<file path="src/rtl/riscv_tag_mem_ctrl_pkg.sv">
// Shared types and default sizes for the tag memory controller slice.
package riscv_tag_mem_ctrl_pkg;

  localparam int TAG_W_DEFAULT    = 1;
  localparam int AW_DEFAULT       = 16;
  localparam int WB_DEPTH_DEFAULT = 4;

  typedef enum logic [1:0] {
    TM_IDLE,
    TM_LD_REQ,
    TM_LD_WAIT,
    TM_ST_REQ
  } tag_mem_state_e;

endpackage

</file>
<file path="src/rtl/riscv_tag_mem_ctrl_if.sv">
// Single-port tag memory bus: req/gnt request phase, rvalid response phase.
interface riscv_tag_mem_ctrl_if
  import riscv_tag_mem_ctrl_pkg::*;
#(
  parameter int TAG_W = TAG_W_DEFAULT,
  parameter int AW    = AW_DEFAULT
) ();

  logic             req;
  logic             we;
  logic [AW-1:0]    addr;
  logic [TAG_W-1:0] wdata;
  logic             gnt;
  logic             rvalid;
  logic [TAG_W-1:0] rdata;

  modport master (output req, we, addr, wdata, input gnt, rvalid, rdata);
  modport slave  (input req, we, addr, wdata, output gnt, rvalid, rdata);

endinterface

</file>
<file path="src/rtl/riscv_tag_wbuf.sv">
// Circular store-tag write buffer with address lookup.
// TAG_STORE_FWD_EN adds a youngest-matching-entry data port.
module riscv_tag_wbuf #(
  parameter int TAG_W = 1,
  parameter int AW    = 16,
  parameter int DEPTH = 4
) (
  input  logic             clk,
  input  logic             rst_n,
  input  logic             push,
  input  logic [AW-1:0]    push_addr,
  input  logic [TAG_W-1:0] push_data,
  input  logic             pop,
  output logic [AW-1:0]    head_addr,
  output logic [TAG_W-1:0] head_data,
  output logic             full,
  output logic             empty,
  input  logic [AW-1:0]    lookup_addr,
  output logic [DEPTH-1:0] match_vec
`ifdef TAG_STORE_FWD_EN
  ,
  output logic [TAG_W-1:0] fwd_data
`endif
);

  localparam int PW = $clog2(DEPTH);

  logic [PW-1:0]    rd_ptr;
  logic [PW-1:0]    wr_ptr;
  logic [PW:0]      count;
  logic [AW-1:0]    addr_q [DEPTH];
  logic [TAG_W-1:0] data_q [DEPTH];
  logic [DEPTH-1:0] valid;

  always_ff @(posedge clk or negedge rst_n) begin
    if (!rst_n) begin
      rd_ptr <= '0;
      wr_ptr <= '0;
      count  <= '0;
    end else begin
      if (push) wr_ptr <= wr_ptr + 1'b1;
      if (pop)  rd_ptr <= rd_ptr + 1'b1;
      case ({push, pop})
        2'b10:   count <= count + 1'b1;
        2'b01:   count <= count - 1'b1;
        default: count <= count;
      endcase
    end
  end

  always_ff @(posedge clk) begin
    if (push) begin
      addr_q[wr_ptr] <= push_addr;
      data_q[wr_ptr] <= push_data;
    end
  end

  assign full      = (count == (PW+1)'(DEPTH));
  assign empty     = (count == '0);
  assign head_addr = addr_q[rd_ptr];
  assign head_data = data_q[rd_ptr];

  // A slot is live when its distance from the read pointer is below the count.
  always_comb begin
    valid     = '0;
    match_vec = '0;
    for (int i = 0; i < DEPTH; i++) begin
      valid[i]     = ({1'b0, PW'(i) - rd_ptr} < count);
      match_vec[i] = valid[i] && (addr_q[i] == lookup_addr);
    end
  end

`ifdef TAG_STORE_FWD_EN
  // Walk oldest to youngest so the last hit is the youngest store.
  always_comb begin
    fwd_data = '0;
    for (int k = 0; k < DEPTH; k++) begin
      if (((PW+1)'(k) < count) && (addr_q[rd_ptr + PW'(k)] == lookup_addr))
        fwd_data = data_q[rd_ptr + PW'(k)];
    end
  end
`endif

endmodule

</file>
<file path="src/rtl/riscv_tag_mem_ctrl.sv">
// Tag memory scheduler: posted store-tag writes, in-order load-tag reads with RAW protection.
// TAG_STORE_FWD_EN enables store-to-load tag forwarding from the write buffer.
module riscv_tag_mem_ctrl
  import riscv_tag_mem_ctrl_pkg::*;
#(
  parameter int TAG_W    = TAG_W_DEFAULT,
  parameter int AW       = AW_DEFAULT,
  parameter int WB_DEPTH = WB_DEPTH_DEFAULT
) (
  input  logic                 clk,
  input  logic                 rst_n,
  input  logic                 st_req_i,
  input  logic [31:0]          st_addr_i,
  input  logic [TAG_W-1:0]     st_tag_i,
  input  logic                 st_en_i,
  output logic                 st_gnt_o,
  input  logic                 ld_req_i,
  input  logic [31:0]          ld_addr_i,
  output logic                 ld_gnt_o,
  output logic                 ld_rvalid_o,
  output logic [TAG_W-1:0]     ld_tag_o,
  riscv_tag_mem_ctrl_if.master tmem,
  output logic                 idle_o
);

  tag_mem_state_e state_q, state_d;

  logic [AW-1:0]       ld_word, st_word, ld_addr_q, head_addr;
  logic [TAG_W-1:0]    head_data;
  logic [WB_DEPTH-1:0] match_vec;
  logic                push, pop, full, empty, raw_hit;
  logic                unused_addr_bits;

  assign ld_word  = ld_addr_i[AW+1:2];
  assign st_word  = st_addr_i[AW+1:2];
  assign unused_addr_bits = ^{ld_addr_i[31:AW+2], ld_addr_i[1:0],
                              st_addr_i[31:AW+2], st_addr_i[1:0]};

  assign st_gnt_o = st_req_i & ~full;
  assign push     = st_gnt_o;
  assign pop      = (state_q == TM_ST_REQ) & tmem.gnt;
  assign raw_hit  = |match_vec;
  assign idle_o   = empty & (state_q == TM_IDLE);

`ifdef TAG_STORE_FWD_EN
  logic             fwd_fire, fwd_valid_q;
  logic [TAG_W-1:0] fwd_data, fwd_tag_q;
`endif

  riscv_tag_wbuf #(
    .TAG_W (TAG_W),
    .AW    (AW),
    .DEPTH (WB_DEPTH)
  ) u_wbuf (
    .clk         (clk),
    .rst_n       (rst_n),
    .push        (push),
    .push_addr   (st_word),
    .push_data   (st_en_i ? st_tag_i : '0),
    .pop         (pop),
    .head_addr   (head_addr),
    .head_data   (head_data),
    .full        (full),
    .empty       (empty),
    .lookup_addr (ld_word),
    .match_vec   (match_vec)
`ifdef TAG_STORE_FWD_EN
    ,
    .fwd_data    (fwd_data)
`endif
  );

  always_ff @(posedge clk or negedge rst_n) begin
    if (!rst_n) begin
      state_q   <= TM_IDLE;
      ld_addr_q <= '0;
    end else begin
      state_q <= state_d;
      if (state_q == TM_IDLE && state_d == TM_LD_REQ) ld_addr_q <= ld_word;
    end
  end

  // The pushed entry is not yet in the buffer, so a same-cycle load only sees older stores.
  always_comb begin
    state_d    = state_q;
    ld_gnt_o   = 1'b0;
    tmem.req   = 1'b0;
    tmem.we    = 1'b0;
    tmem.addr  = '0;
    tmem.wdata = '0;
`ifdef TAG_STORE_FWD_EN
    fwd_fire   = 1'b0;
`endif
    case (state_q)
      TM_IDLE: begin
        if (full) begin
          state_d = TM_ST_REQ;
        end else if (ld_req_i && !raw_hit) begin
          ld_gnt_o = 1'b1;
          state_d  = TM_LD_REQ;
`ifdef TAG_STORE_FWD_EN
        end else if (ld_req_i) begin
          ld_gnt_o = 1'b1;
          fwd_fire = 1'b1;
`endif
        end else if (!empty) begin
          state_d = TM_ST_REQ;
        end
      end
      TM_LD_REQ: begin
        tmem.req  = 1'b1;
        tmem.addr = ld_addr_q;
        if (tmem.gnt) state_d = TM_LD_WAIT;
      end
      TM_LD_WAIT: begin
        if (tmem.rvalid) state_d = TM_IDLE;
      end
      TM_ST_REQ: begin
        tmem.req   = 1'b1;
        tmem.we    = 1'b1;
        tmem.addr  = head_addr;
        tmem.wdata = head_data;
        if (tmem.gnt) state_d = TM_IDLE;
      end
      default: state_d = TM_IDLE;
    endcase
  end

`ifdef TAG_STORE_FWD_EN
  always_ff @(posedge clk or negedge rst_n) begin
    if (!rst_n) begin
      fwd_valid_q <= 1'b0;
      fwd_tag_q   <= '0;
    end else begin
      fwd_valid_q <= fwd_fire;
      fwd_tag_q   <= fwd_data;
    end
  end

  assign ld_rvalid_o = ((state_q == TM_LD_WAIT) & tmem.rvalid) | fwd_valid_q;
  assign ld_tag_o    = ((state_q == TM_LD_WAIT) & tmem.rvalid) ? tmem.rdata :
                       (fwd_valid_q ? fwd_tag_q : '0);
`else
  assign ld_rvalid_o = (state_q == TM_LD_WAIT) & tmem.rvalid;
  assign ld_tag_o    = ld_rvalid_o ? tmem.rdata : '0;
`endif

endmodule

</file>
<file path="src/flat_wrapper.sv">
// flat-port wrapper written by rule: the top's interface ports become plain ports
module riscv_tag_mem_ctrl_flat import riscv_tag_mem_ctrl_pkg::*;
#(
  parameter int TAG_W    = TAG_W_DEFAULT,
  parameter int AW       = AW_DEFAULT,
  parameter int WB_DEPTH = WB_DEPTH_DEFAULT
)
  (clk, rst_n, st_req_i, st_addr_i, st_tag_i, st_en_i, st_gnt_o, ld_req_i, ld_addr_i, ld_gnt_o, ld_rvalid_o, ld_tag_o, idle_o, tmem_req, tmem_we, tmem_addr, tmem_wdata, tmem_gnt, tmem_rvalid, tmem_rdata);
  riscv_tag_mem_ctrl_if #(.TAG_W(TAG_W), .AW(AW)) tmem_i ();
  input  logic clk;
  input  logic rst_n;
  input  logic st_req_i;
  input  logic [31:0] st_addr_i;
  input  logic [TAG_W-1:0] st_tag_i;
  input  logic st_en_i;
  output logic st_gnt_o;
  input  logic ld_req_i;
  input  logic [31:0] ld_addr_i;
  output logic ld_gnt_o;
  output logic ld_rvalid_o;
  output logic [TAG_W-1:0] ld_tag_o;
  output logic idle_o;
  output wire logic [$bits(tmem_i.req)-1:0] tmem_req;
  output wire logic [$bits(tmem_i.we)-1:0] tmem_we;
  output wire logic [$bits(tmem_i.addr)-1:0] tmem_addr;
  output wire logic [$bits(tmem_i.wdata)-1:0] tmem_wdata;
  input wire logic [$bits(tmem_i.gnt)-1:0] tmem_gnt;
  input wire logic [$bits(tmem_i.rvalid)-1:0] tmem_rvalid;
  input wire logic [$bits(tmem_i.rdata)-1:0] tmem_rdata;
  assign tmem_req = tmem_i.req;
  assign tmem_we = tmem_i.we;
  assign tmem_addr = tmem_i.addr;
  assign tmem_wdata = tmem_i.wdata;
  assign tmem_i.gnt = tmem_gnt;
  assign tmem_i.rvalid = tmem_rvalid;
  assign tmem_i.rdata = tmem_rdata;
  riscv_tag_mem_ctrl #(.TAG_W(TAG_W), .AW(AW), .WB_DEPTH(WB_DEPTH)) u_core (.clk(clk), .rst_n(rst_n), .st_req_i(st_req_i), .st_addr_i(st_addr_i), .st_tag_i(st_tag_i), .st_en_i(st_en_i), .st_gnt_o(st_gnt_o), .ld_req_i(ld_req_i), .ld_addr_i(ld_addr_i), .ld_gnt_o(ld_gnt_o), .ld_rvalid_o(ld_rvalid_o), .ld_tag_o(ld_tag_o), .tmem(tmem_i), .idle_o(idle_o));
endmodule
</file>
<file path="config.mk">
export PLATFORM = asap7
export DESIGN_NAME = riscv_tag_mem_ctrl_flat
export DESIGN_NICKNAME = d
export VERILOG_FILES = /design/src/rtl/riscv_tag_mem_ctrl_pkg.sv /design/src/rtl/riscv_tag_mem_ctrl_if.sv /design/src/rtl/riscv_tag_wbuf.sv /design/src/rtl/riscv_tag_mem_ctrl.sv /design/src/flat_wrapper.sv
export SDC_FILE = /design/constraint.sdc
export NUM_CORES = 1
export LEC_CHECK = 0
export BUFFER_PORTS_ARGS = -buffer_cell BUFx2_ASAP7_75t_R
export CAP_MARGIN = 10
export CORE_MARGIN = 1.5
export CORE_UTILIZATION = 35
export CORNER = TC
export CTS_CLUSTER_SIZE = 14
export DETAILED_ROUTE_END_ITERATION = 10
export PLACE_DENSITY = 0.56
export SYNTH_ARGS = -nofsm -noshare
export SYNTH_HDL_FRONTEND = slang
export SYNTH_SLANG_ARGS = --single-unit
</file>
<file path="constraint.sdc">
# times in ps, capacitances in fF
create_clock -name clk -period 410 [get_ports clk]
set_input_delay 82 -clock clk [delete_from_list [all_inputs] [get_ports clk]]
set_output_delay 82 -clock clk [all_outputs]
set_load 2 [all_outputs]
</file>
<file path="asap7_excerpts/config.mk">
# Some lines of asap7/config.mk
# The design's config.mk overrides what is set with ?=.
export DONT_USE_CELLS          = *x1p*_ASAP7* *xp*_ASAP7*
export DONT_USE_CELLS          += SDF* ICG*
export IO_PLACER_H             ?= M4
export IO_PLACER_V             ?= M5
export MIN_ROUTING_LAYER       ?= M2
export MIN_CLK_ROUTING_LAYER   ?= M4
export MAX_ROUTING_LAYER       ?= M7
</file>
<file path="asap7_excerpts/tech.lef">
# Some lines of asap7/lef/asap7_tech_1x_201209.lef
LAYER M2
  TYPE ROUTING ;
  DIRECTION HORIZONTAL ;
  WIDTH 0.018 ;
  PITCH 0.045 0.036 ;
END M2
LAYER M3
  TYPE ROUTING ;
  DIRECTION VERTICAL ;
  PITCH 0.036 ;
  WIDTH 0.018 ;
END M3
LAYER M4
  TYPE ROUTING ;
  DIRECTION HORIZONTAL ;
  PITCH 0.048 ;
  WIDTH 0.024 ;
END M4
LAYER M5
  TYPE ROUTING ;
  DIRECTION VERTICAL ;
  PITCH 0.048 ;
  WIDTH 0.024 ;
END M5
LAYER M6
  TYPE ROUTING ;
  DIRECTION HORIZONTAL ;
  PITCH 0.064 ;
  WIDTH 0.032 ;
END M6
LAYER M7
  TYPE ROUTING ;
  DIRECTION VERTICAL ;
  PITCH 0.064 ;
  WIDTH 0.032 ;
  TYPE ROUTING ;
  DIRECTION VERTICAL ;
END M7
# Some lines of asap7/lef/asap7sc7p5t_28_R_1x_220121a.lef
SITE asap7sc7p5t
  CLASS CORE ;
  SIZE 0.054 BY 0.270 ;
END asap7sc7p5t
</file>
<file path="asap7_excerpts/setRC.tcl">
# Some lines of asap7/setRC.tcl
# kohm/um and fF/um, for estimates until the routed wires are extracted.
set_layer_rc -layer M2 -resistance 4.62311E-02 -capacitance 1.84542E-01
set_layer_rc -layer M3 -resistance 3.63251E-02 -capacitance 1.53955E-01
set_layer_rc -layer M4 -resistance 2.03083E-02 -capacitance 1.89434E-01
set_layer_rc -layer M5 -resistance 1.93005E-02 -capacitance 1.71593E-01
set_layer_rc -layer M6 -resistance 1.18619E-02 -capacitance 1.76146E-01
set_layer_rc -layer M7 -resistance 1.25311E-02 -capacitance 1.47030E-01
set_wire_rc -signal -resistance 3.23151E-02 -capacitance 1.73323E-01
set_wire_rc -clock -resistance 5.13971E-02 -capacitance 1.44549E-01
</file>
<file path="asap7_excerpts/cells.lib">
/* Excerpt of the cell library that the flow read, with its values unchanged. Cells: for some kinds
   of gate, the type with the most total area after synthesis (run 1). It also covers part of the
   worst setup path after layout (run 1). Delay tables are given for some arcs of that path, cut to
   the rows and columns near its slews and loads. Of an arc's conditions, only those that set its
   delay on the path are kept. Units and nominal conditions, the same in each file, are given once.
   Other cells, attributes and tables are omitted. */
/* asap7/lib/NLDM/asap7sc7p5t_AO_RVT_TT_nldm_211120.lib.gz */
library (asap7sc7p5t_AO_RVT_TT_nldm_211120) {
  delay_model : table_lookup;
  capacitive_load_unit (1,ff);
  leakage_power_unit : "1pW";
  time_unit : "1ps";
  voltage_unit : "1V";
  nom_temperature : 25;
  nom_voltage : 0.7;
  operating_conditions (PVT_0P7V_25C) {
    process : 1;
    temperature : 25;
    voltage : 0.7;
  }
  lu_table_template (delay_template_7x7_x1) {
    variable_1 : input_net_transition;
    variable_2 : total_output_net_capacitance;
  }
  cell (AO21x1_ASAP7_75t_R) {
    area : 0.08748;
    leakage_power () {
      value : 121.333;
    }
    pin (Y) {
      direction : output;
      function : "(A1 * A2) + (B)";
      max_capacitance : 46.08;
      timing () {
        related_pin : "B";
        timing_sense : positive_unate;
        timing_type : combinational;
        when : "(!A1 * A2)";
        cell_fall (delay_template_7x7_x1) {
          index_1 ("10, 20");
          index_2 ("0.72, 1.44, 2.88");
          values ( \
            "22.0584, 25.1099, 30.3734", \
            "24.6174, 27.6486, 32.9208" \
          );
        }
      }
    }
    pin (A1) {
      direction : input;
      capacitance : 0.556025;
    }
    pin (A2) {
      direction : input;
      capacitance : 0.57002;
    }
    pin (B) {
      direction : input;
      capacitance : 0.570737;
    }
  }
}
/* asap7/lib/NLDM/asap7sc7p5t_INVBUF_RVT_TT_nldm_220122.lib.gz */
library (asap7sc7p5t_INVBUF_RVT_TT_nldm_211120) {
  lu_table_template (delay_template_7x7_x1) {
    variable_1 : input_net_transition;
    variable_2 : total_output_net_capacitance;
  }
  cell (INVx1_ASAP7_75t_R) {
    area : 0.04374;
    pin (Y) {
      direction : output;
      function : "!A";
      max_capacitance : 46.08;
      timing () {
        related_pin : "A";
        timing_sense : negative_unate;
        timing_type : combinational;
        cell_fall (delay_template_7x7_x1) {
          index_1 ("10, 20, 40, 80");
          index_2 ("0.72, 1.44");
          values ( \
            "7.71302, 10.1596", \
            "10.1061, 13.3743", \
            "13.269, 17.8226", \
            "17.3575, 23.7179" \
          );
        }
      }
    }
    pin (A) {
      direction : input;
      capacitance : 0.619928;
    }
  }
}
/* asap7/lib/NLDM/asap7sc7p5t_OA_RVT_TT_nldm_211120.lib.gz */
library (asap7sc7p5t_OA_RVT_TT_nldm_211120) {
  lu_table_template (delay_template_7x7_x1) {
    variable_1 : input_net_transition;
    variable_2 : total_output_net_capacitance;
  }
  cell (OA211x2_ASAP7_75t_R) {
    area : 0.11664;
    leakage_power () {
      value : 158.446;
    }
    pin (Y) {
      direction : output;
      function : "(A1 * B * C) + (A2 * B * C)";
      max_capacitance : 92.16;
    }
    pin (A1) {
      direction : input;
      capacitance : 0.488092;
    }
    pin (A2) {
      direction : input;
      capacitance : 0.516908;
    }
    pin (B) {
      direction : input;
      capacitance : 0.393812;
    }
    pin (C) {
      direction : input;
      capacitance : 0.404454;
    }
  }
  cell (OA21x2_ASAP7_75t_R) {
    area : 0.10206;
    pin (Y) {
      direction : output;
      function : "(A1 * B) + (A2 * B)";
      max_capacitance : 92.16;
      timing () {
        related_pin : "A2";
        timing_sense : positive_unate;
        timing_type : combinational;
        cell_fall (delay_template_7x7_x1) {
          index_1 ("10, 20, 40");
          index_2 ("1.44, 2.88");
          values ( \
            "25.1128, 28.5773", \
            "28.2634, 31.7266", \
            "34.282, 37.7652" \
          );
        }
      }
    }
    pin (A1) {
      direction : input;
      capacitance : 0.554684;
    }
    pin (A2) {
      direction : input;
      capacitance : 0.584891;
    }
    pin (B) {
      direction : input;
      capacitance : 0.572654;
    }
  }
}
/* asap7/lib/NLDM/asap7sc7p5t_SEQ_RVT_TT_nldm_220123.lib */
library (asap7sc7p5t_SEQ_RVT_TT_nldm_220123) {
  cell (DFFHQNx1_ASAP7_75t_R) {
    area : 0.2916;
    leakage_power () {
      value : 229.737;
    }
    pin (QN) {
      direction : output;
      function : "IQN";
      max_capacitance : 46.08;
    }
    pin (CLK) {
      direction : input;
      capacitance : 0.474736;
    }
    pin (D) {
      direction : input;
      capacitance : 0.558822;
    }
    ff (IQN,IQNN) {
      clocked_on : "CLK";
      next_state : "!D";
    }
  }
}
/* asap7/lib/NLDM/asap7sc7p5t_SIMPLE_RVT_TT_nldm_211120.lib.gz */
library (asap7sc7p5t_SIMPLE_RVT_TT_nldm_211120) {
  lu_table_template (delay_template_7x7_x1) {
    variable_1 : input_net_transition;
    variable_2 : total_output_net_capacitance;
  }
  cell (AND5x2_ASAP7_75t_R) {
    area : 0.2916;
    pin (Y) {
      direction : output;
      function : "(A * B * C * D * E)";
      max_capacitance : 368.64;
      timing () {
        related_pin : "C";
        timing_sense : positive_unate;
        timing_type : combinational;
        cell_fall (delay_template_7x7_x1) {
          index_1 ("5, 10, 20");
          index_2 ("5.76, 11.52, 23.04");
          values ( \
            "32.9497, 42.8051, 61.7852", \
            "34.6715, 44.5326, 63.5131", \
            "38.2066, 48.0766, 67.0514" \
          );
        }
      }
    }
    pin (A) {
      direction : input;
      capacitance : 0.997415;
    }
    pin (B) {
      direction : input;
      capacitance : 0.948971;
    }
    pin (C) {
      direction : input;
      capacitance : 0.977818;
    }
    pin (D) {
      direction : input;
      capacitance : 0.947618;
    }
    pin (E) {
      direction : input;
      capacitance : 0.934934;
    }
  }
  cell (NOR2x1_ASAP7_75t_R) {
    area : 0.08748;
    leakage_power () {
      value : 82.0628;
    }
    pin (Y) {
      direction : output;
      function : "(!A * !B)";
      max_capacitance : 46.08;
    }
    pin (A) {
      direction : input;
      capacitance : 1.00136;
    }
    pin (B) {
      direction : input;
      capacitance : 1.01718;
    }
  }
  cell (XNOR2x2_ASAP7_75t_R) {
    area : 0.16038;
    leakage_power () {
      value : 236.537;
    }
    pin (Y) {
      direction : output;
      function : "(A * B) + (!A * !B)";
      max_capacitance : 92.16;
    }
    pin (A) {
      direction : input;
      capacitance : 0.972655;
    }
    pin (B) {
      direction : input;
      capacitance : 0.940348;
    }
  }
}
</file>
# == Yosys cells after proc, flatten, opt, wreduce, memory -nomap -nowiden ==
# Memory sizes are Yosys's and may differ from the RTL's.
# Cells that the tools add are included.
# classes
add_sub_neg,8
magnitude_cmp,4
eq_ne,11
n_mux,19
bitwise,5
n_reduce_logical,12
# ops
operator,n
16-bit equality test,4
16-bit one-hot mux with 2 select lines,1
2-bit by 3-bit less-than comparator with 1-bit output,4
2-bit 2-to-1 mux,6
1-bit 2-to-1 mux,10
2-bit one-hot mux with 4 select lines,1
2-bit by 1-bit equality test with 1-bit output (second input constant),3
2-bit equality test (second input constant),3
1-bit logical AND,6
3-bit one-hot mux with 2 select lines,1
2-bit by 1-bit adder with 2-bit output (second input constant),2
1-bit AND,4
4-bit OR reduction,1
1-bit by 2-bit subtractor with 2-bit output (first input constant),2
2-bit subtractor (first input constant),2
3-bit by 1-bit adder with 3-bit output (second input constant),1
3-bit equality test (second input constant),1
3-bit logical NOT,1
3-bit by 1-bit subtractor with 3-bit output (second input constant),1
2-bit logical NOT,1
2-bit nonzero test,1
2-bit OR reduction,1
1-bit logical NOT,1
1-bit inverter,1
# word_totals
regBits,25
ram_bits,68
input_bits,73
out_inout_bits,24
elab_cells,66
mem_count,2
# mem_list
name,words,word_bits,read_ports,rd_clocked_by_memory_dff,wr,line_no,text
u_core.u_wbuf.addr_q,4,16,5,0,1,riscv_tag_wbuf.sv:31,logic [AW-1:0] addr_q [DEPTH];
u_core.u_wbuf.data_q,4,1,1,0,1,riscv_tag_wbuf.sv:32,logic [TAG_W-1:0] data_q [DEPTH];

# == Depth between registers and ports, before layout ==
# Gate-level depths: netlist (run 1).
# logic_depth
word_depth,11
ltp_mapped,9
depth_no_buf,7

# == By module ==
# From an unflattened synthesis (run 1), not the netlist that was laid out.
# hier_totals
hier_cells,616
area_unflattened_um2,80.861
# by_module_without_submodules
mod,n_inst,cells_each,area_per_inst_um2,seq_area_each_um2
riscv_tag_wbuf,1,468,62.884,22.482
riscv_tag_mem_ctrl,1,148,17.977,6.823

# == Worst setup path before layout (run 1) ==
# Ideal clock, no wire load.
# synth_path
path_kind,input port to output port
start,in ld_addr_i[11]
end,out ld_gnt_o
arrival_time_ps,335.4
required_ps,328.0
setup_slack_ps,-7.4
path_stages,9
path_buffers,2
path_cell_list,BUFx6f XNOR2x1 OR4x1 OR5x1 OR4x1 AND5x2 NAND2x2 BUFx6f INVx1
# synth_between
elab_chain_len,8
word_cells_on_any_way,14
cone_classes,eq/ne: 4; mux: 3; reduce/logical: 7
# synth_lines
item,line_no,text
start: declaration,flat_wrapper.sv:18,input logic [31:0] ld_addr_i;
16-bit equality test,riscv_tag_wbuf.sv:69,match_vec[i] = valid[i] && (addr_q[i] == lookup_addr);
1-bit logical AND,riscv_tag_wbuf.sv:69,
4-bit OR reduction *,riscv_tag_mem_ctrl.sv:42,assign raw_hit = |match_vec;
1-bit logical NOT *,riscv_tag_mem_ctrl.sv:98,end else if (ld_req_i && !raw_hit) begin
1-bit logical AND *,riscv_tag_mem_ctrl.sv:98,
1-bit 2-to-1 mux *,riscv_tag_mem_ctrl.sv:98,
1-bit 2-to-1 mux *,riscv_tag_mem_ctrl.sv:96,if (full) begin
1-bit 2-to-1 mux *,riscv_tag_mem_ctrl.sv:94,case (state_q)
end: declaration,flat_wrapper.sv:19,output logic ld_gnt_o;
# Every way passes the cells marked *; elsewhere a longest branch is shown, timed or not.

# == Worst setup path in the final report (run 1) ==
# layout_path
start,reg u_core.u_wbuf.count[1]
end,out ld_gnt_o
# layout_between
elab_chain_len,8
word_cells_on_any_way,15
cone_classes,order compare: 4; eq/ne: 1; mux: 3; reduce/logical: 7
# layout_lines
item,line_no,text
start: declaration,riscv_tag_wbuf.sv:30,logic [PW:0] count;
start signal: assignment,riscv_tag_wbuf.sv:44,2'b10: count <= count + 1'b1;
start signal: assignment,riscv_tag_wbuf.sv:45,2'b01: count <= count - 1'b1;
start signal: assignment,riscv_tag_wbuf.sv:46,default: count <= count;
2-bit by 3-bit less-than comparator with 1-bit output,riscv_tag_wbuf.sv:68,"valid[i] = ({1'b0, PW'(i) - rd_ptr} < count);"
1-bit logical AND,riscv_tag_wbuf.sv:69,
4-bit OR reduction,riscv_tag_mem_ctrl.sv:42,
1-bit logical NOT,riscv_tag_mem_ctrl.sv:98,
1-bit logical AND,riscv_tag_mem_ctrl.sv:98,
1-bit 2-to-1 mux,riscv_tag_mem_ctrl.sv:98,
1-bit 2-to-1 mux *,riscv_tag_mem_ctrl.sv:96,
1-bit 2-to-1 mux *,riscv_tag_mem_ctrl.sv:94,
# Marked as above.

# == Cells and area after synthesis (run 1), for the excerpt's cell types ==
# synth_cell_usage
lib_cell,n,area_um2
DFFHQNx1,68,19.829
XNOR2x2,55,8.821
AO21x1,77,6.736
OA211x2,50,5.832
NOR2x1,52,4.549
INVx1,63,2.756
OA21x2,8,0.816
AND5x2,1,0.292
types not in the excerpt (21),226,29.029
total,600,78.659

# == Slew, load and delay along the final worst setup path (run 1) ==
# Loads are pin plus wire capacitance. Wire resistance can move a delay away from a plain table lookup.
# layout_path_start
path_kind,flip-flop to output port
launch_clk_at_ps,67.0
# layout_arcs
lib_cell,pins,edges,wire_delay_in_ps,input_slew_ps,output_load_fF,arc_delay_ps,out_arrival_ps
DFFASRHQNx1,CLK->QN,rise->fall,0.0,29.0,5.19,85.0,151.9
AND2x2,B->Y,fall->fall,0.9,56.0,3.06,38.0,190.8
AO21x1,B->Y,fall->fall,0.2,16.7,0.79,24.1,215.1
OA21x2,A2->Y,fall->fall,0.1,11.1,0.87,24.1,239.2
OR4x1,D->Y,fall->fall,0.1,9.5,1.02,39.2,278.5
AND5x2,C->Y,fall->fall,0.1,16.0,3.52,32.7,311.3
NAND2x2,B->Y,fall->rise,0.7,18.5,1.42,12.9,325.0
INVx1,A->Y,rise->fall,0.1,24.1,0.72,10.7,335.7
BUFx3,A->Y,fall->fall,0.1,11.0,2.26,19.9,355.7
# layout_path_end
arrival_time_ps,355.9
required_ps,328.0
setup_slack_ps,-27.9

==> impl_metrics.yaml, run 1 <==
status:
  status: "complete, but fails checks"
  violations: "setup timing"
die:
  core_um2: 222
  floorplan.initialDensity_pct: 35.4
  die_area_um2: 324
  dieHeight_um: 18.0
  io_pins: 97
  num_rows: 55
  die_w_um: 18.0
clock_network:
  cts.path.max_buffers: 2
  numClockSinks: 93
  htreeDepth: 3
  clk_latency_ps: 69
  cts_made_buffers: 9
  cts_tree: "built"
  path_clk_slew_ps: 29
  cts.hold.buffers_added: 0
  cts_root_buffer: "BUFx4"
timing:
  worst_pin_slew_ps: 139
  setup_viol: 13
  max_slew_margin_pct: 56.6
  rsz0062_at_grt: "true"
  setup_ws_ps: -27.9
  finalSetupTns_ps: -95.8
  hold_viol_final: 0
  slew_violations: 0
  fin_crit_sh_pct: 107
  fmax_ghz: 2.28
  timing.hold.ws_ps: 22.4
  fin_worst_skew_ps: 6.28
  finalCriticalPeriod_ps: 438
cells_and_area:
  n_antenna_cell: 0
  final_util_pct: 42.8
  num-nets-final: 793
  fin_area_um2: 95.0
  mostFrequentLayoutCells: "AO21x1, DFFHQNx1, INVx1"
  final_common_cell: "AO21x1"
  fin_cells: 835
  drive_above_1_share_pct: 41.4
  area_delta_synth_final_pct: 20.7
grt:
  grt_max_degree: 35
  grt_pass1_vias: 5265
  track_usage_pct: 7.49
  grt_pass1_wl_mm: 3.00
  grt_overflow_total: 0
synthesis:
  ys_types: 29
  synth_area_um2: 78.7
  yosys_warnings: 1
  synth_top_area_cell: "DFFHQNx1"
  synthCells: 600
  synth-seq-area-share_pct: 37.3
  synth_seq_cells: 93
  syn_area_per_cell_um2: 0.131
  synth_area_leaders: "DFFHQNx1, DFFASRHQNx1, XNOR2x2"
  ys_async_sr_fraction_pct: 26.9
  synth_top_area_share_pct: 25.2
  synth_ff_type: "DFFHQNx1"
job:
  maxCapViolCount: 0
placed_design:
  finalWeightedCongestion: 0.577
  post-place-cells: 787
  numPortBuffers: 64
  pre_cts_ws_ps: -11.7
  dpl_cell_area_um2: 87.1
  dp_hpwl_mm: 1.44
drt:
  wl_m2_um: 828
  wl_m3_um: 935
  drtPass1Iterations: 4
  drtIter0Drc: 179
  drt_wl_total_mm: 2.03
  via_per_inst: 6.95
  route.detailed.drc: 0
  highest_layer: "M5"
  avgRoutedWirePerCell_um: 2.43
  num_vias: 5804
  ant_nets: 0
  wl_m4_um: 181
worst_hold_path:
  hold_class: "input port to asynchronous set/reset pin"
power_and_ir_drop:
  power-per-cell-area_nw_per_um2: 20400
  p_total_mw: 1.94
  p_leak_nw: 76.1
  vdd_ir_drop_max_v: 0.00471
setup_path:
  startpoint_type: "flop"
  cp-end-kind: "primary output"
  path_max_fanout: 5
  reg2regPathDepth: 7
  cp.arrival_ps: 356
  cp.required_ps: 328
  critPathKind: "flop to primary output"
## Yosys cell counts, types with 9 or more instances
| master | count |
|---|---|
| AND3x1 | 25 |
| AO21x1 | 77 |
| XNOR2x2 | 55 |
| INVx1 | 63 |
| OR4x1 | 13 |
| XNOR2x1 | 14 |
| NOR2x1 | 52 |
| NAND2x1 | 39 |
| BUFx2 | 36 |
| DFFHQNx1 | 68 |
| OR3x1 | 16 |
| AND2x2 | 23 |
| OA211x2 | 50 |
| AO21x2 | 9 |
| DFFASRHQNx1 | 25 |
## final timing paths
kind                                                    start                                   end  slack [ps]
setup / recovery           u_core.u_wbuf.count[1]$_DFFE_PN0P_                              ld_gnt_o         -28
hold / removal                                          rst_n   u_core.u_wbuf.wr_ptr[1]$_DFFE_PN0P_          22
setup reg to reg           u_core.u_wbuf.count[1]$_DFFE_PN0P_  u_core.u_wbuf.addr_q[2][9]$_DFFE_PP_          63
hold reg to reg             u_core.u_wbuf.data_q[3]$_DFFE_PP_     u_core.u_wbuf.data_q[3]$_DFFE_PP_          65
max in group asynchronous                               rst_n       u_core.ld_addr_q[6]$_DFFE_PN0P_         350
min in group clk                                 st_addr_i[5]  u_core.u_wbuf.addr_q[1][3]$_DFFE_PP_          33
## power by group
| part | internal, mW | switching (mW) |
|---|---|---|
| Sequential | 0.501 | 0.129 |
| Clock | 0.0719 | 0.103 |
| Combinational | 0.659 | 0.476 |
## critical path, stage by stage (launching register included)
cell         delay (ps)
DFFASRHQNx1          85
AND2x2               38
AO21x1               24
OA21x2               24
OR4x1                39
AND5x2               33
NAND2x2              13
INVx1                11
BUFx3                20
## state kept, by name, summed over array words and instances, names as in the netlist
signal,count
u_core.u_wbuf.wr_ptr,2
u_core.state_q,2
u_core.u_wbuf.rd_ptr,2
u_core.u_wbuf.addr_q,64
u_core.u_wbuf.data_q,4
u_core.ld_addr_q,16
u_core.u_wbuf.count,3
## final cells by class
type / instances / area, µm²
fill: 1112 / 127
multi-input combinational: 404 / 43.7
sequential: 93 / 29.3
timing repair buffer: 123 / 12.9
tap: 110 / 3.21
inverter: 63 / 2.81
clock buffer: 10 / 1.36
tie: 25 / 1.09
clock inverter: 6 / 0.539
timing repair inverter: 1 / 0.0729
## what timing repair did
item                                    4_1_cts  5_1_grt
endpoints found under the setup margin       17       17
gates resized for setup                      45       27
cloned                                        5        3
pin swaps                                    15       12
setup buffers                                21        3
## per-layer routing
metal  vias up  track usage [%]
M3         379             14.3
M7           -                0
M4          69             1.73
M6           0                0
M5           0             2.77
M2        3160             17.8
M1        2196                -
## cell families after synthesis
family	count (synthesis)	share of synthesized area, %
DFF	93	37.3
and+or+nand+nor	182	21.1
xor gates and xnor gates	69	14.3
buffers and inverters	102	7.40
other	1	0.0556
adders and majority gates	2	0.334
AOI/OAI and AO/OA	151	19.6
Note: power is estimated with default switching activity, not from simulation.
==> run 2, diff against run 1 <==
- SYNTH_HIERARCHICAL: default -> 1
- SYNTH_MINIMUM_KEEP_SIZE: default -> 0
==> run 2 against run 1 <==
The flow still finishes with violations (setup timing); synthesized area rose by 2.8%; combinational power rose by 4%; sequential power up 3%; critical endpoint unchanged; wire length decreased by 3.7%; clock skew down 0.94 ps; design area increased by 2.5%; sequential cell count stayed put.
==> impl_metrics.yaml, run 2 <==
status:
  status: "complete, but fails checks"
  violations: "setup timing"
setup_path:
  reg2reg_from: "u_core/u_wbuf/addr_q[3][13]$_DFFE_PP_"
  r2r_slack_ps: 56
  cp_num_cells: 9
  reg2regPathDepth: 9
  critPathKind: "flop to primary output"
  path_max_fanout: 3
  crit_end: "ld_gnt_o"
  crit_slowest_cell: "DFFHQNx1"
  cp.arrival_ps: 363
  critical_path.top_delay_family: "simple AND/OR/NAND/NOR gates"
  setup.worst_path.start: "u_core/u_wbuf/addr_q[3][13]$_DFFE_PP_"
  crit_path_cell_trace: "XNOR2x2, OR4x1, OR5x1, AOI211x1, NOR2x1, AND3x4, NAND2x2, INVx2, BUFx6f"
  cp-end-kind: "primary output"
  crit_buf_inv: 2
  reg2reg_to: "u_core/state_q[1]$_DFF_PN0_"
  startpoint_type: "flop"
  slowest_delay_ps: 67
  cp.required_ps: 328
grt:
  grt_max_degree: 36
  gr-usage-m3_pct: 13.1
  grt_pass1_wl_mm: 2.87
  busiest_layer: "M2"
  grt_overflow_total: 0
  grtUsagem4_pct: 2.68
  m2_usage_pct: 16.8
  track_usage_pct: 7.06
  grt_pass1_vias: 5133
timing:
  fmax_ghz: 2.25
  finalCriticalPeriod_ps: 445
  fin_crit_sh_pct: 109
  max_slew_margin_pct: 61.9
  setup_viol: 4
  setup_ws_ps: -35.3
  timing.hold.ws_ps: 25.5
  fin_worst_skew_ps: 5.34
  slew_violations: 0
  rsz0062_at_grt: "true"
  hold_viol_final: 0
  worst_pin_slew_ps: 122
drt:
  ant_nets: 0
  wl_m4_um: 181
  avgRoutedWirePerCell_um: 2.28
  via_per_inst: 6.63
  wl_m2_um: 820
  drtPass1Iterations: 4
  drtIter0Drc: 120
  wl_m3_um: 891
  route.detailed.drc: 0
  num_vias: 5668
  drt_wl_total_mm: 1.95
cells_and_area:
  reg.largest.list: "u_core/u_wbuf/addr_q x64, u_core/ld_addr_q x16, u_core/u_wbuf/data_q x4"
  top_register: "u_core/u_wbuf/addr_q"
  multi_input_area_um2: 46.1
  num-fill-cells: 1140
  seq_area_um2: 29.3
  area_delta_synth_final_pct: 20.3
  n_antenna_cell: 0
  final_common_cell: "AO21x1"
  mostFrequentLayoutCells: "AO21x1, NOR2x1, DFFHQNx1"
  fin_cells: 855
  num-nets-final: 813
  largest_reg_flops: 64
  drive_above_1_share_pct: 40.8
synthesis:
  yosys_warnings: 34
  synth_seq_cells: 93
  synth-seq-area-share_pct: 36.2
  synth_area_um2: 80.9
  synth.most_common_cell: "AO21x1"
  synthCells: 616
  synth_ff_type: "DFFHQNx1"
  syn_area_per_cell_um2: 0.131
  ys_async_sr_fraction_pct: 26.9
  synth_area_leaders: "DFFHQNx1, AO21x1, DFFASRHQNx1"
  ys_types: 36
  synth_top_area_share_pct: 24.5
  synth_top_area_cell: "DFFHQNx1"
  synth_top_cells_by_count: "AO21x1, NOR2x1, DFFHQNx1, INVx1, AND2x2"
power_and_ir_drop:
  vdd_ir_drop_max_v: 0.00492
  power-per-cell-area_nw_per_um2: 20700
  p_leak_nw: 79.6
die:
  die_w_um: 18.2
  floorplan.initialDensity_pct: 35.9
  io_pins: 97
  dieHeight_um: 18.2
  die_area_um2: 331
  num_rows: 55
  core_um2: 225
clock_network:
  clk_latency_ps: 68
  cts_tree: "built"
  cts.path.max_buffers: 2
  cts_made_buffers: 9
  cts_root_buffer: "BUFx4"
  htreeDepth: 3
  numClockSinks: 93
  path_clk_slew_ps: 30
placed_design:
  finalWeightedCongestion: 0.540
  pre_cts_ws_ps: -15.4
  numPortBuffers: 64
  dp_hpwl_mm: 1.39
  post-place-cells: 804
worst_hold_path:
  hold_class: "input port to asynchronous set/reset pin"
job:
  maxCapViolCount: 0
## run 2: report_power, final
part	internal, mW	switching (mW)
clock	0.0789	0.0959
combinational	0.694	0.494
sequential	0.507	0.140
total	1.28	0.730
## run 2: cells by family after synthesis
family	count (synthesis)	share of synthesized area (%)
flip-flops	93	36.2
adder cells (fa/ha/maj)	2	0.325
AO/OA/AOI/OAI	166	19.9
other	2	0.108
AND/OR/NAND/NOR	196	22.1
XOR/XNOR	71	14.3
buffers and inverters	86	7.00
## run 2: area by class of cell
class | count | area share, %
clock inverter | 3 | 0.300
tap | 110 | 3.30
multi-input combinational | 435 | 47.4
tie | 25 | 1.12
clock buffer | 13 | 1.69
inverter | 48 | 2.26
timing repair buffer | 128 | 13.8
sequential | 93 | 30.1
## run 2: worst min path at each step
stage,startpoint,endpoint,slack [ps],depth (start not counted)
after floorplan,rst_n,u_core/ld_addr_q[0]$_DFFE_PN0P_,61,0
after global placement,u_core/ld_addr_q[15]$_DFFE_PN0P_,u_core/ld_addr_q[15]$_DFFE_PN0P_,69,2
after detailed placement,u_core/ld_addr_q[9]$_DFFE_PN0P_,u_core/ld_addr_q[9]$_DFFE_PN0P_,69,2
after CTS,rst_n,u_core/u_wbuf/rd_ptr[1]$_DFFE_PN0P_,26,1
after global routing,rst_n,u_core/u_wbuf/wr_ptr[1]$_DFFE_PN0P_,23,1
final,rst_n,u_core/u_wbuf/wr_ptr[0]$_DFFE_PN0P_,26,1
## run 2: metrics by stage
stage / cell area [µm²] / util [%] / power [mW] / TNS [ps]
final: 97.3 / 43.2 / 2.01 / -59.3
after global routing: 97.3 / 43.2 / 2.08 / -217
after CTS: 94.0 / 41.7 / 1.91 / -37.6
after detailed placement: 89.0 / 39.5 / 1.66 / -15.4
after global placement: 89.0 / 39.5 / 1.65 / -16.1
after floorplan: 81.9 / - / 1.51 / 0
## run 2: routing by layer
| layer | vias up | share of wire [%] |
|---|---|---|
| M1 | 2230 | - |
| M2 | 3139 | 42 |
| M3 | 249 | 46 |
| M4 | 50 | 9.3 |
| M5 | 0 | 3.0 |
| M6 | 0 | 0 |
| M7 | - | 0 |
## run 2: timing repair
action,4_1_cts,5_1_grt
pin swaps,5,6
setup buffers,21,10
setup endpoints to repair,18,17
hold buffers,0,0
gates resized for setup,23,60
cloned,3,4
==> run 3, diff against run 2 <==
- CORE_UTILIZATION: 35 -> 38
- PLACE_DENSITY: 0.56 -> 0.6
==> run 3 against run 2 <==
The flow still finishes with violations (setup timing); hold slack better by 3.9 ps; die area down 6.6%; clock-buffer cell count up 1; design area down 0.22%; sequential share of layout area up 0.068 points; sequential power about the same; first-iteration DRC count up 19%; sequential cell count unchanged; combinational power about the same; utilization up 3.5 points; register-to-register slack better by 5 ps; clock skew down 0.78 ps; critical path type unchanged; critical endpoint unchanged; largest cell class unchanged; largest power group unchanged.
==> impl_metrics.yaml, run 3 (synthesis gave the netlist of run 2 again) <==
drt:
  drtPass1Iterations: 4
  wl_m2_um: 779
  drtIter0Drc: 143
  ant_nets: 0
  avgRoutedWirePerCell_um: 2.24
  via_per_inst: 6.73
  num_vias: 5733
  wl_m4_um: 152
  drt_wl_total_mm: 1.91
  route.detailed.drc: 0
  wl_m3_um: 904
job:
  maxCapViolCount: 0
placed_design:
  post-place-cells: 800
  dp_hpwl_mm: 1.39
  finalWeightedCongestion: 0.583
  numPortBuffers: 64
cells_and_area:
  reg.largest.list: "u_core/u_wbuf/addr_q x64, u_core/ld_addr_q x16, u_core/u_wbuf/data_q x4"
  num-nets-final: 814
  area_delta_synth_final_pct: 20.0
  top_register: "u_core/u_wbuf/addr_q"
  fin_cells: 852
  drive_above_1_share_pct: 41.0
  multi_input_area_um2: 46.3
  n_antenna_cell: 0
  num-fill-cells: 1063
  seq_area_um2: 29.3
  final_common_cell: "AO21x1"
  mostFrequentLayoutCells: "AO21x1, NOR2x1, DFFHQNx1"
  largest_reg_flops: 64
timing:
  rsz0062_at_grt: "true"
  finalCriticalPeriod_ps: 438
  setup_ws_ps: -27.9
  max_slew_margin_pct: 62.1
  fin_crit_sh_pct: 107
  slew_violations: 0
  fin_worst_skew_ps: 4.56
  hold_viol_final: 0
  setup_viol: 12
  fmax_ghz: 2.28
  worst_pin_slew_ps: 121
clock_network:
  cts_tree: "built"
  htreeDepth: 3
  cts_made_buffers: 9
  path_clk_slew_ps: 27
  cts.path.max_buffers: 2
  clk_latency_ps: 66
  cts_root_buffer: "BUFx4"
  cts.hold.buffers_added: 0
  numClockSinks: 93
grt:
  grt_max_degree: 36
  track_usage_pct: 7.64
  grt_pass1_vias: 5476
  grt_pass1_wl_mm: 2.93
  grt_overflow_total: 0
die:
  floorplan.initialDensity_pct: 38.9
  die_area_um2: 309
  die_w_um: 17.6
  core_um2: 208
  dieHeight_um: 17.6
  io_pins: 97
  num_rows: 53
power_and_ir_drop:
  p_int_mw: 1.27
  vdd_ir_drop_max_v: 0.00496
  p_total_mw: 1.99
  power-per-cell-area_nw_per_um2: 20500
  power.switching_mw: 0.724
  comb_power_share_pct: 59.5
  clkPwrFrac_pct: 8.1
  pwr-share-seq_pct: 32.4
  swShare_pct: 36.3
  p_leak_nw: 79.2
setup_path:
  critical_path.top_delay_family: "simple AND/OR/NAND/NOR gates"
  startpoint_type: "flop"
  slowest_delay_ps: 62
  crit_buf_inv: 2
  cp-end-kind: "primary output"
  path_max_fanout: 2
  crit_slowest_cell: "DFFHQNx1"
  critPathKind: "flop to primary output"
  crit_path_cell_trace: "XNOR2x2, OR4x1, OR5x1, AOI211x1, NOR2x1, AND3x4, NAND2x2, INVx2, BUFx6f"
  cp.arrival_ps: 356
  cp.required_ps: 328
worst_hold_path:
  hold_class: "input port to asynchronous set/reset pin"
status:
  status: "complete, but fails checks"
  violations: "setup timing"
==> run 3: cell count changes in the layout (fill, tap and decap cells not counted), sizes merged <==
| cell | change |
|---|---|
| BUF | +2 |
| INV | -1 |
==> run 3: layout make-up <==
type	instances	area share, %
clock buffers	14	1.59
repair buffers	129	13.8
multi-input cells	435	47.7
clock inverters	2	0.180
flip-flops and latches	93	30.2
inverters	48	2.30
tie cells	25	1.13
well taps	106	3.18
==> run 3: routing by layer <==
layer,vias up,track usage (%),part of all wire (%)
M1,2229,-,-
M2,3140,17.5,41
M3,311,15.2,47
M4,53,2.08,8.0
M5,0,2.48,3.7
M6,0,0,0
M7,-,0,0
==> run 3: worst reg2reg max path: cells and delay by family (launching register included) <==
kind | cells | stage delay, ps
simple gates | 4 | 127
buf+inv | 1 | 32
compound gates | 3 | 72
flops | 1 | 62
xor+xnor | 1 | 39
==> run 3: worst paths after layout <==
check                                                      startpoint                                   end  slack, ps  cells after the start
worst max-delay path            u_core/u_wbuf/addr_q[1][12]$_DFFE_PP_                              ld_gnt_o        -28                      9
worst min-delay path                                            rst_n   u_core/u_wbuf/wr_ptr[0]$_DFFE_PN0P_         29                      1
worst max register to register  u_core/u_wbuf/addr_q[1][12]$_DFFE_PP_           u_core/state_q[1]$_DFF_PN0_         61                      9
worst min register to register        u_core/ld_addr_q[6]$_DFFE_PN0P_       u_core/ld_addr_q[6]$_DFFE_PN0P_         69                      2
max in group asynchronous                                       rst_n      u_core/ld_addr_q[10]$_DFFE_PN0P_        350                      1
min in group clk                                         st_addr_i[3]  u_core/u_wbuf/addr_q[2][1]$_DFFE_PP_         38                      2
==> run 3: power groups by stage <==
| stage | Combinational [mW] | Sequential (mW) | Clock [mW] |
|---|---|---|---|
| final | 1.19 | 0.647 | 0.161 |
| after global routing | 1.24 | 0.657 | 0.171 |
| after CTS | 1.17 | 0.645 | 0.163 |
| after detailed placement | 0.987 | 0.674 | 0 |
| after global placement | 0.977 | 0.671 | 0 |
| after floorplan | 0.869 | 0.646 | 0 |
==> run 3: what timing repair did <==
item / CTS / global route
pin swaps: 7 / 7
setup buffers: 35 / 0
resized for setup: 63 / 13
setup endpoints to repair: 14 / 19
cloned: 1 / 0
==> run 3: per-stage QoR <==
| stage | worst slack, ps | hold WS (ps) | utilization, % | TNS [ps] | cell area (µm²) |
|---|---|---|---|---|---|
| finish | -27.9 | 29.5 | 46.7 | -71.6 | 97.1 |
| global route | -44.2 | 25.2 | 46.7 | -247 | 97.1 |
| CTS | -31.6 | 28.9 | 46.4 | -60.7 | 96.4 |
| detailed placement | -17.6 | 69.7 | 42.8 | -17.6 | 89.0 |
| global placement | -16.6 | 69.3 | 42.8 | -16.6 | 89.0 |
| floorplan | 3.58 | 60.8 | - | 0 | 81.9 |
